File: config.mk
export PLATFORM = ihp-sg13g2
export DESIGN_NAME = flit_source_sched
export DESIGN_NICKNAME = d
export VERILOG_FILES = /design/src/rtl/flit_source_sched.sv
export SDC_FILE = /design/constraint.sdc
export NUM_CORES = 1
export LEC_CHECK = 0
export ABC_AREA = 1
export BUFFER_PORTS_ARGS = -buffer_cell sg13g2_buf_2
export CORE_MARGIN = 24
export CORE_UTILIZATION = 40
export CTS_CLUSTER_DIAMETER = 50
export DETAILED_ROUTE_END_ITERATION = 7
export GPL_TIMING_DRIVEN = 0
export MAX_ROUTING_LAYER = Metal4
export PLACE_DENSITY = 0.62
export SLEW_MARGIN = 10
export SYNTH_ARGS = -nofsm -noshare
export SYNTH_HDL_FRONTEND = slang
export SYNTH_SLANG_ARGS = --single-unit
File: constraint.sdc
create_clock -name clk -period 4.1 [get_ports clk]
set_input_delay 0.615 -clock clk [delete_from_list [all_inputs] [get_ports clk]]
set_output_delay 0.615 -clock clk [all_outputs]
set_load 0.05 [all_outputs]
File: src/rtl/flit_source_sched.sv
// Credit-based flit source: round-robin packet scheduling over VCs, whole
// packets per VC, one bubble after each tail, sticky credit-overflow flag.
module flit_source_sched #(
    parameter int num_vcs            = 8,
    parameter int buffer_size        = 64,
    parameter int max_payload_length = 4,
    parameter int min_payload_length = 1,
    localparam int vc_idx_width = (num_vcs > 1) ? $clog2(num_vcs) : 1,
    localparam int len_width    = (max_payload_length - min_payload_length + 1 > 1) ?
                                  $clog2(max_payload_length - min_payload_length + 1) : 1
) (
    input  logic                           clk,
    input  logic                           reset,
    input  logic [num_vcs-1:0]             pkt_req_ivc,
    input  logic [num_vcs*len_width-1:0]   pkt_len_ivc,
    input  logic [vc_idx_width:0]          flow_ctrl_in,
    output logic                           flit_valid_out,
    output logic                           flit_head_out,
    output logic                           flit_tail_out,
    output logic [num_vcs-1:0]             flit_sel_ivc,
    output logic [num_vcs-1:0]             pkt_done_ivc,
    output logic                           error
);
    localparam int CPV = buffer_size / num_vcs;
    localparam int CW  = $clog2(CPV + 1);
    localparam int RW  = (max_payload_length > 0) ? $clog2(max_payload_length + 1) : 1;

    typedef enum logic {IDLE, SEND} state_t;

    state_t                  state_q;
    logic [CW-1:0]           cnt_q [num_vcs];
    logic [vc_idx_width-1:0] rr_q, cur_q, win;
    logic [RW-1:0]           rem_q, len_w;
    logic                    valid_q, head_q, tail_q, err_q;
    logic [num_vcs-1:0]      sel_q, done_q;

    logic [num_vcs-1:0]      elig, win_oh, cur_oh, ret_hit, iss_hit;
    logic [len_width-1:0]    code_w;
    logic                    idle_go, send_go;

    always_comb begin
        for (int i = 0; i < num_vcs; i++)
            elig[i] = pkt_req_ivc[i] && (cnt_q[i] != '0);
    end

    // Scan downward so the VC closest to rr_q wins.
    always_comb begin
        win = '0;
        for (int k = num_vcs - 1; k >= 0; k--) begin
            if (elig[(int'(rr_q) + k) % num_vcs])
                win = vc_idx_width'((int'(rr_q) + k) % num_vcs);
        end
    end

    assign code_w  = pkt_len_ivc[int'(win)*len_width +: len_width];
    assign len_w   = RW'(int'(code_w) + min_payload_length);
    assign win_oh  = num_vcs'(1) << win;
    assign cur_oh  = num_vcs'(1) << cur_q;

    // tail_q blocks selection in the tail cycle, giving the turnaround bubble.
    assign idle_go = (state_q == IDLE) && !tail_q && (|elig);
    assign send_go = (state_q == SEND) && (rem_q != '0) && (cnt_q[cur_q] != '0);

    always_comb begin
        ret_hit = flow_ctrl_in[0] ? (num_vcs'(1) << flow_ctrl_in[vc_idx_width:1]) : '0;
        iss_hit = idle_go ? win_oh : (send_go ? cur_oh : '0);
    end

    always_ff @(posedge clk or posedge reset) begin
        if (reset) begin
            state_q <= IDLE;
            rr_q    <= '0;
            cur_q   <= '0;
            rem_q   <= '0;
            valid_q <= 1'b0;
            head_q  <= 1'b0;
            tail_q  <= 1'b0;
            sel_q   <= '0;
            done_q  <= '0;
            err_q   <= 1'b0;
            for (int i = 0; i < num_vcs; i++) cnt_q[i] <= CW'(CPV);
        end else begin
            valid_q <= 1'b0;
            head_q  <= 1'b0;
            tail_q  <= 1'b0;
            sel_q   <= '0;
            done_q  <= '0;
            if (idle_go) begin
                valid_q <= 1'b1;
                head_q  <= 1'b1;
                sel_q   <= win_oh;
                cur_q   <= win;
                rr_q    <= vc_idx_width'((int'(win) + 1) % num_vcs);
                rem_q   <= len_w;
                if (len_w == '0) begin
                    tail_q <= 1'b1;
                    done_q <= win_oh;
                end else begin
                    state_q <= SEND;
                end
            end else if (send_go) begin
                valid_q <= 1'b1;
                sel_q   <= cur_oh;
                rem_q   <= rem_q - RW'(1);
                if (rem_q == RW'(1)) begin
                    tail_q  <= 1'b1;
                    done_q  <= cur_oh;
                    state_q <= IDLE;
                end
            end
            for (int i = 0; i < num_vcs; i++) begin
                if (ret_hit[i] && !iss_hit[i]) begin
                    if (cnt_q[i] == CW'(CPV)) err_q <= 1'b1;
                    else                      cnt_q[i] <= cnt_q[i] + CW'(1);
                end else if (iss_hit[i] && !ret_hit[i]) begin
                    cnt_q[i] <= cnt_q[i] - CW'(1);
                end
            end
        end
    end

    assign flit_valid_out = valid_q;
    assign flit_head_out  = head_q;
    assign flit_tail_out  = tail_q;
    assign flit_sel_ivc   = sel_q;
    assign pkt_done_ivc   = done_q;
    assign error          = err_q;
endmodule

==> results of run 1 <==
[routing by layer]
metal	wire [um]	up-vias	track usage, %
Metal1	-	2090	-
Metal2	7950	1777	15.1
Metal3	7100	64	10.3
Metal4	264	0	0.104
Metal5	0	-	-
[logic make-up (layout without fill, tap and decap cells)]
group	after synthesis	after routing	synth area share, %
AND/OR/NAND/NOR	335	335	37.3
buffers and inverters	72	157	6.04
AO/OA/AOI/OAI	63	63	8.04
multiplexers	1	1	0.238
flip-flops	62	62	39.8
XOR/XNOR	45	45	8.56
[sequential cells by signal, indices dropped and copies added, names as in the netlist]
signal          count
flit_valid_out      1
cur_q               3
cnt_q              32
rr_q                3
flit_tail_out       1
flit_sel_ivc        8
rem_q               3
flit_head_out       1
pkt_done_ivc        8
state_q             1
error               1
[synth_stat cells (all sizes together)]
cell    instances
a21o            1
a21oi          34
a221oi          2
a22oi           6
and2            1
and3            3
buf            11
dfrbpq         62
inv            61
mux2            1
nand2         143
nand2b         14
nand3          63
nand3b          3
nand4          11
nor2           65
nor2b          18
nor3           13
nor4            1
o21ai          20
xnor2          41
xor2            4
[worst max-delay path: stages, from the launching register on]
cell and delay [ns]:
dfrbpq_1 0.18, buf_4 0.09, buf_1 0.18, nand2_2 0.10
nor2b_2 0.13, inv_4 0.06, nand3_1 0.11, nand2_2 0.06
nor2_1 0.04, and2_1 0.07, nor2_1 0.07, o21ai_1 0.07
nand2_1 0.04, nand2_1 0.07, a21oi_2 0.17, inv_1 0.13
nor2_1 0.18, nand2_1 0.13, nand3_1 0.09, inv_1 0.10
nand3b_1 0.09, nand2_2 0.08, a21oi_1 0.08, nand2b_1 0.07
xnor2_1 0.09
[cell type report]
class | instances | area, um^2 | share of cell area, %
Multi-Input combinational cell | 444 | 4130 | 48.0
Buffer | 11 | 111 | 1.29
Inverter | 61 | 350 | 4.07
Timing Repair Buffer | 66 | 568 | 6.60
Clock buffer | 17 | 392 | 4.56
Clock inverter | 2 | 10.9 | 0.127
Sequential cell | 62 | 3040 | 35.3
[stage by stage]
stage | cells | total power [mW] | hold WS, ns
global placement | 627 | 3.03 | 0.272
global route | 663 | 3.84 | 0.308
floorplan | 578 | 2.68 | 0.260
finish | 663 | 3.56 | 0.281
CTS | 663 | 3.56 | 0.286
detailed placement | 644 | 3.09 | 0.279
[cell usage in the layout (no fill, tap or decap), drive strengths merged, types with 3 or more instances in the layout]
| master | instances |
|---|---|
| a21oi | 34 |
| a22oi | 6 |
| and3 | 3 |
| buf | 94 |
| dfrbpq | 62 |
| inv | 63 |
| nand2 | 143 |
| nand2b | 14 |
| nand3 | 63 |
| nand3b | 3 |
| nand4 | 11 |
| nor2 | 65 |
| nor2b | 18 |
| nor3 | 13 |
| o21ai | 20 |
| xnor2 | 41 |
| xor2 | 4 |
[power by group]
part / switching, mW / internal, mW
registers: 0.125 / 1.18
clock network: 0.167 / 0.295
logic: 1.14 / 0.648
total: 1.44 / 2.12
[worst max path at each step]
stage                              start   endpoint  slack, ns  depth (start not counted)
final                            rr_q[1]  cnt_q[30]       1.50                         24
after global routing             rr_q[1]  cnt_q[30]       1.21                         21
after global placement    pkt_req_ivc[3]  cnt_q[30]       1.40                         20
after detailed placement  pkt_req_ivc[3]  cnt_q[30]       1.40                         20
after floorplan           pkt_req_ivc[4]  cnt_q[10]       1.90                         25
after CTS                        rr_q[1]  cnt_q[18]       1.51                         23
==> flow_summary_export.csv, run 1 <==
group,metric,value,unit
placed_design,io_buffers,49,
detailed_routing,vias,3931,
detailed_routing,drt-total-wl,15.3,mm
placed_design,place_area,8200,um^2
floorplan,tap-cell-count,0,
global_route,grt.total_usage,8.65,%
placed_design,hpwl,12.5,mm
synth,synthesis.area,7630,um^2
synth,ys_ff_latch,62,
worst_setup_path,crit_arrival,2.81,ns
final_layout,antenna_cells,0,
global_route,grt_pass1_wl,24.6,mm
floorplan,initial_utilization,41.9,%
worst_setup_path,regToRegStartpoint,"rr_q[1]",
detailed_routing,viasPerCell,5.93,
floorplan,core_area,18200,um^2
final_layout,filler_cell_count,1127,
synth,postSynthAreaPerCell,13.2,um^2
placed_design,dp_slack,1.40,ns
detailed_routing,wl_per_cell,23.1,um
hold_path,hold_class,"flop to flop",
floorplan,top_level_ports,50,
placed_design,gp_congestion,0.672,
clock_tree,cts_resized,0,
global_route,overflow,0,
clock_tree,cts_max_level,4,
hold_path,holdCritStartpoint,"cnt_q[31]",
synth,yosys.cell_types.count,31,
worst_setup_path,r2r_end,"cnt_q[30]",
worst_setup_path,critPathKind,"flop to flop",
final_layout,stdcell_area,8600,um^2
clock_tree,holdBufCountCts,0,
floorplan,dieWidth,186,um
timing,finalSetupTns,0,ns
floorplan,fp-row-count,35,
timing,post-route-min-period,2.60,ns
timing,hold_violations,0,
final_layout,fin_util,47.2,%
final_layout,nets,693,
synth,yosys_warnings,1,
timing,fmax,385,MHz
power_and_ir_drop,power_leakage,640,nW
hold_path,hold_path_depth,1,
detailed_routing,route.detailed.drc,0,
synth,syn_inst,578,
run_status,status,"finished, violations left",
worst_setup_path,reg2reg_slack,1.50,ns
power_and_ir_drop,max-vdd-ir-drop,0.00475,V
timing,fin_ws,1.50,ns
clock_tree,clk_pin_slew,0.03,ns
clock_tree,clk_latency,0.33,ns
synth,synth_area_leaders,"dfrbpq_1, nand2_1, xnor2_1, nand3_1, nor2_1",
timing,setup_viol,0,
detailed_routing,first_pass_iters,4,
clock_tree,clock_path_buffers,2,
clock_tree,cts_tree,"done",
run_status,violations,"max-fanout violations",
run,drv_cap,0,
synth,yosysTopAreaCellShare,39.8,%
timing,slew_violations,0,
timing,drv_fanout,1,
timing,period_share,63.3,%
clock_tree,root_buffer,"buf_4",
clock_tree,cts_setup_buffers,0,
global_route,grt_antenna_before_repair,0,
detailed_routing,antenna_left,0,
power_and_ir_drop,cellPowerDensity,414,nW/um^2
detailed_routing,drtIter0Drc,227,
hold_path,min_to,"cnt_q[31]",
timing,worst_pin_slew,0.293,ns
clock_tree,clkSinkCount,62,
timing,finClkSkew,0.00465,ns
worst_setup_path,cp_data_required_time,4.31,ns
global_route,grt_max_degree,17,
synth,synth_top_area_cell,"dfrbpq_1",
worst_setup_path,cp-end-kind,"flop",
timing,rsz0062_at_grt,"false",
floorplan,die_h,186,um
clock_tree,cts-buffers-inserted,17,
worst_setup_path,worstPathMaxFanout,8,
worst_setup_path,startpoint_type,"flop",
final_layout,drive_gt1_share,18.3,%
global_route,grt_pass1_vias,4109,
synth,seq_area_frac_synth,39.8,%
synth,syn-num-nets,608,
worst_setup_path,r2r_cells,24,
final_layout,area_growth_syn_to_layout,12.7,%
timing,relSlewSlack,88.3,%
floorplan,dieArea,34600,um^2
Note: power is estimated with default switching activity, not from simulation.
==> run 2: changes to the inputs <==
--- a/config.mk
+++ b/config.mk
@@ -13,7 +13,7 @@
 export DETAILED_ROUTE_END_ITERATION = 7
 export GPL_TIMING_DRIVEN = 0
 export MAX_ROUTING_LAYER = Metal4
-export PLACE_DENSITY = 0.62
+export PLACE_DENSITY = 0.65
 export SLEW_MARGIN = 10
 export SYNTH_ARGS = -nofsm -noshare
 export SYNTH_HDL_FRONTEND = slang
==> constraint.sdc (replaced) <==
create_clock -name clk -period 2.3 [get_ports clk]
set_input_delay 0.345 -clock clk [delete_from_list [all_inputs] [get_ports clk]]
set_output_delay 0.345 -clock clk [all_outputs]
set_load 0.05 [all_outputs]
==> run 2 against run 1 <==
Net effect:
- the run ends with max-fanout violations, negative setup slack unresolved
- final area increased by 15%
- highest routed layer unchanged
- routed wire length increased by 14%
- largest cell class unchanged
- largest power group unchanged
- cell count increased by 15%
- sequential share of layout area decreased by 4.2 points
==> flow_summary_export.csv, run 2 (same netlist as run 1, synthesis figures left out) <==
group,metric,value,unit
run_status,status,"finished, violations left",
run_status,violations,"max-fanout violations, negative setup slack",
worst_setup_path,slowest_stage,"dfrbpq_2",
clock_tree,cts_max_level,4,
run,drv_cap,0,
final_layout,final_common_cell,"buf_1",
clock_tree,cts-buffers-inserted,17,
final_layout,nets,790,
global_route,grt_pass1_wl,25.5,mm
global_route,overflow,0,
worst_setup_path,startpoint_type,"flop",
worst_setup_path,cpLargestDelayFamily,"simple AND/OR/NAND/NOR gates",
floorplan,top_level_ports,50,
global_route,grt_max_degree,17,
detailed_routing,drt-total-wl,17.4,mm
timing,fmax,434,MHz
worst_setup_path,crit_arrival,2.52,ns
timing,hold_ws,0.282,ns
detailed_routing,first_pass_iters,4,
global_route,grt.total_usage,8.92,%
detailed_routing,route.detailed.drc,0,
timing,hold_violations,0,
detailed_routing,drtIter0Drc,260,
final_layout,filler_cell_count,1036,
worst_setup_path,critPathKind,"flop to flop",
clock_tree,clkSinkCount,62,
detailed_routing,vias,4399,
placed_design,dp.cells,644,
timing,worst_pin_slew,0.260,ns
timing,period_share,100,%
clock_tree,root_buffer,"buf_4",
detailed_routing,wl_per_cell,22.9,um
final_layout,finalNonFillerCells,760,
placed_design,gp_congestion,0.681,
worst_setup_path,worstPathMaxFanout,7,
clock_tree,holdBufCountCts,0,
final_layout,most-common-layout-cells,"buf_1, nand2_1, nand3_1, buf_2, nand2_2",
timing,finClkSkew,0.00434,ns
clock_tree,cts_tree,"done",
global_route,grt_pass1_vias,4166,
clock_tree,clk_latency,0.33,ns
floorplan,dieWidth,186,um
floorplan,die_h,186,um
global_route,grt.busiest_layer,"Metal2",
final_layout,drive_gt1_share,31.3,%
power_and_ir_drop,max-vdd-ir-drop,0.0126,V
worst_setup_path,path_buf_inv,5,
hold_path,hold_class,"flop to flop",
final_layout,top_register,"cnt_q",
timing,drv_fanout,1,
clock_tree,clock_path_buffers,2,
global_route,grt_antenna_before_repair,0,
timing,setup_viol,2,
placed_design,io_buffers,49,
global_route,grt_util_metal4,0,%
timing,fin_ws,-0.00357,ns
floorplan,tap-cell-count,0,
worst_setup_path,cp-end-kind,"flop",
worst_setup_path,cp_cell_sequence,"buf_16 > nand2_2 > nor2b_2 > inv_4 > nand3_1 > nand2_2 > nor2_2 > and2_1 > nor2_2 > o21ai_1 > nand2_1 > nand2_2 > a21oi_2 > nor2_2 > buf_1 > nand2_2 > nand3_1 > inv_4 > nand3_1 > o21ai_1 > buf_2 > a21oi_2 > nand2b_2 > xnor2_1",
placed_design,hpwl,12.3,mm
worst_setup_path,slowest_delay,0.20,ns
detailed_routing,viasPerCell,5.79,
worst_setup_path,cpMostUsedCell,"nand2_2",
clock_tree,clk_pin_slew,0.03,ns
floorplan,dieArea,34600,um^2
final_layout,antenna_cells,0,
timing,post-route-min-period,2.30,ns
final_layout,area_growth_syn_to_layout,29.2,%
global_route,grt_use_metal3,10.5,%
power_and_ir_drop,power_leakage,586,nW
global_route,use_metal2,15.8,%
floorplan,fp-row-count,35,
floorplan,core_area,18200,um^2
timing,relSlewSlack,89.6,%
worst_setup_path,cp_data_required_time,2.51,ns
floorplan,initial_utilization,41.9,%
detailed_routing,antenna_left,0,
timing,rsz0062_at_grt,"true",
timing,slew_violations,0,
power_and_ir_drop,cellPowerDensity,751,nW/um^2
final_layout,largest_reg_flops,32,
-- run 2: changes by cell type in the layout (fill, tap and decap cells not counted), moves of 9 or more --
cell / previous run / this run
nand2_2: 18 / 58
nor2_2: 15 / 28
dfrbpq_1: 62 / 45
inv_1: 57 / 48
a21oi_2: 3 / 14
buf_1: 20 / 99
nor2_1: 50 / 37
nand2_1: 125 / 85
a21oi_1: 31 / 20
dfrbpq_2: 0 / 17
-- run 2: final timing paths --
kind	from	endpoint	slack (ns)	depth (start not counted)
max in group asynchronous	reset	flit_sel_ivc[4]	1.16	6
max reg2reg	rr_q[1]	cnt_q[10]	-0.004	24
min reg2reg	cnt_q[26]	cnt_q[26]	0.28	1
min	cnt_q[26]	cnt_q[26]	0.28	1
min in group asynchronous	reset	cnt_q[18]	0.60	4
max	rr_q[1]	cnt_q[10]	-0.004	24
-- run 2: through the flow --
stage	cell area, um^2	total power, mW	setup TNS [ns]	util, %	setup slack, ns
after detailed placement	8200	5.49	-7.09	45.0	-0.288
after global routing	9850	7.91	-4.68	54.1	-0.215
after floorplan	7630	4.77	0	-	0.332
final	9850	7.40	-0.00580	54.1	-0.00357
after global placement	8070	5.37	-2.56	44.3	-0.148
after CTS	8900	6.53	0	48.9	0.00180
-- run 2: final cells by class --
cell class	count	area (um^2)	area share (%)
inverters	61	381	3.87
plain buffers	9	111	1.12
repair buffers	165	1460	14.9
multi-input cells	444	4430	44.9
flip-flops and latches	62	3070	31.1
clock inverters	2	10.9	0.110
clock buffers	17	392	3.98
-- run 2: what timing repair did --
action / in CTS / in global routing
gates resized for setup: 17 / 109
setup buffers: 28 / 73
endpoints found under the setup margin: 33 / 36
pin swaps: 9 / 72
-- run 2: power breakdown --
group          total (mW)  internal [mW]  switching, mW
registers            2.37           2.13          0.233
clock network       0.831          0.526          0.305
logic                4.20           1.76           2.44
-- run 2: routing by layer --
layer | routed length [um] | up-vias
Metal4 | 678 | 0
Metal3 | 7370 | 117
Metal2 | 9350 | 1992
Metal1 | - | 2290
Metal5 | 0 | -
==> run 3: changes to the inputs <==
--- a/config.mk
+++ b/config.mk
@@ -6,14 +6,15 @@
 export NUM_CORES = 1
 export LEC_CHECK = 0
 export ABC_AREA = 1
-export BUFFER_PORTS_ARGS = -buffer_cell sg13g2_buf_2
+export CAP_MARGIN = 15
 export CORE_MARGIN = 24
 export CORE_UTILIZATION = 40
 export CTS_CLUSTER_DIAMETER = 50
 export DETAILED_ROUTE_END_ITERATION = 7
+export DONT_BUFFER_PORTS = 1
 export GPL_TIMING_DRIVEN = 0
 export MAX_ROUTING_LAYER = Metal4
-export PLACE_DENSITY = 0.65
+export PLACE_DENSITY = 0.61
 export SLEW_MARGIN = 10
 export SYNTH_ARGS = -nofsm -noshare
 export SYNTH_HDL_FRONTEND = slang
==> run 3 against run 2 <==
Net effect:
- the flow still finishes with violations (max-fanout violations, negative setup slack)
- setup slack lost 0.031 ns
- cell count shrank 7.4%
- sequential share of layout area grew 1.7 points
- critical endpoint is now cnt_q[3]
==> flow_summary_export.csv, run 3 (same netlist as run 1, synthesis figures left out) <==
group,metric,value,unit
worst_setup_path,path_buf_inv,4,
detailed_routing,drtIter0Drc,268,
worst_setup_path,cpLargestDelayFamily,"simple AND/OR/NAND/NOR gates",
floorplan,dieArea,34600,um^2
worst_setup_path,slowest_stage,"nand4_1",
placed_design,gp_congestion,0.562,
floorplan,die_h,186,um
final_layout,fin_util,51.1,%
hold_path,hold_class,"flop to flop",
worst_setup_path,cp-end-kind,"flop",
run_status,status,"finished, violations left",
timing,finClkSkew,0.00705,ns
final_layout,nets,734,
clock_tree,clk_pin_slew,0.03,ns
final_layout,area_growth_syn_to_layout,22.2,%
clock_tree,clk_latency,0.34,ns
detailed_routing,route.detailed.drc,0,
run_status,violations,"max-fanout violations, negative setup slack",
worst_setup_path,critPathKind,"flop to flop",
detailed_routing,first_pass_iters,4,
timing,hold_violations,0,
placed_design,hpwl,12.2,mm
worst_setup_path,cpMostUsedCell,"nand2_2",
clock_tree,cts_max_level,4,
worst_setup_path,startpoint_type,"flop",
run,drv_cap,0,
worst_setup_path,cp_cell_sequence,"buf_8 > buf_16 > nand2_2 > nor2b_2 > nand3_1 > nand3_1 > nand2_2 > a21oi_2 > nand2_2 > nand2_2 > nand2_2 > nand2_2 > nand2_2 > nand2_2 > nand2_2 > nand2_2 > o21ai_1 > buf_2 > nor2b_2 > nand4_1 > nand2_2 > buf_1 > nand2_1 > nand2_1",
final_layout,drive_gt1_share,27.0,%
detailed_routing,wl_per_cell,24.0,um
final_layout,antenna_cells,0,
clock_tree,cts-buffers-inserted,17,
global_route,grt.total_usage,8.69,%
timing,relSlewSlack,89.0,%
timing,rsz0062_at_grt,"true",
final_layout,largest_reg_flops,32,
timing,setup_viol,5,
final_layout,most-common-layout-cells,"buf_1, nand2_1, nand2_2, nand3_1, dfrbpq_1",
final_layout,top_register,"cnt_q",
clock_tree,cts_tree,"done",
floorplan,tap-cell-count,0,
clock_tree,clock_path_buffers,2,
timing,fin_ws,-0.0347,ns
global_route,overflow,0,
final_layout,final_common_cell,"buf_1",
floorplan,top_level_ports,50,
timing,period_share,102,%
global_route,grt_pass1_wl,24.5,mm
timing,drv_fanout,1,
detailed_routing,drt-total-wl,16.9,mm
floorplan,fp-row-count,35,
worst_setup_path,crit_arrival,2.55,ns
worst_setup_path,cp_data_required_time,2.52,ns
placed_design,dp_slack,-0.259,ns
detailed_routing,vias,4169,
placed_design,io_buffers,0,
clock_tree,root_buffer,"buf_4",
timing,worst_pin_slew,0.275,ns
clock_tree,clkSinkCount,62,
worst_setup_path,slowest_delay,0.19,ns
worst_setup_path,worstPathMaxFanout,8,
global_route,grt_max_degree,17,
timing,fmax,428,MHz
timing,slew_violations,0,
floorplan,initial_utilization,41.9,%
floorplan,dieWidth,186,um
global_route,grt_pass1_vias,3833,
timing,post-route-min-period,2.33,ns
detailed_routing,antenna_left,0,
floorplan,core_area,18200,um^2
global_route,grt_antenna_before_repair,0,
detailed_routing,viasPerCell,5.92,
==> run 3: through the flow <==
| stage | hold WS (ns) | instance area, um^2 | cells | setup TNS [ns] |
|---|---|---|---|---|
| after floorplan | 0.260 | 7630 | 578 | 0 |
| after global placement | 0.271 | 7630 | 578 | -2.88 |
| after detailed placement | 0.276 | 7750 | 595 | -6.04 |
| after CTS | 0.278 | 8410 | 638 | 0 |
| after global routing | 0.283 | 9320 | 704 | -4.87 |
| final | 0.283 | 9320 | 704 | -0.0765 |
==> run 3: repair_timing <==
action | CTS | global route
pin swaps | 14 | 70
resized for setup | 20 | 105
setup buffers | 24 | 68
endpoints found under the hold margin | 0 | 0
hold buffers | 0 | 0
endpoints found under the setup margin | 33 | 36
==> run 3: layer usage <==
layer	routed length (um)	track usage, %	vias to the layer above	share of wire (%)
Metal1	-	-	2172	-
Metal2	9510	16.4	1868	56
Metal5	0	-	-	0
Metal3	6700	9.36	129	40
Metal4	724	0.104	0	4.3
==> run 3: worst paths after layout <==
kind	from	slack [ns]	depth (start not counted)	to
max	rr_q[1]	-0.03	24	cnt_q[3]
min	cnt_q[15]	0.28	1	cnt_q[15]
max reg2reg	rr_q[1]	-0.03	24	cnt_q[3]
min reg2reg	cnt_q[15]	0.28	1	cnt_q[15]
max in group asynchronous	reset	1.37	4	cnt_q[21]
min in group asynchronous	reset	0.38	2	cnt_q[10]
==> run 3: final cells by class <==
type,count,area (um^2)
Buffer,10,125
Clock buffer,17,392
Clock inverter,2,10.9
Fill cell,1087,8900
Inverter,61,377
Multi-Input combinational cell,444,4430
Sequential cell,62,3060
Timing Repair Buffer,108,927
Power of run 3 is not shown: default switching activity piles up to over one toggle a cycle in this logic, so the estimate is an artifact.
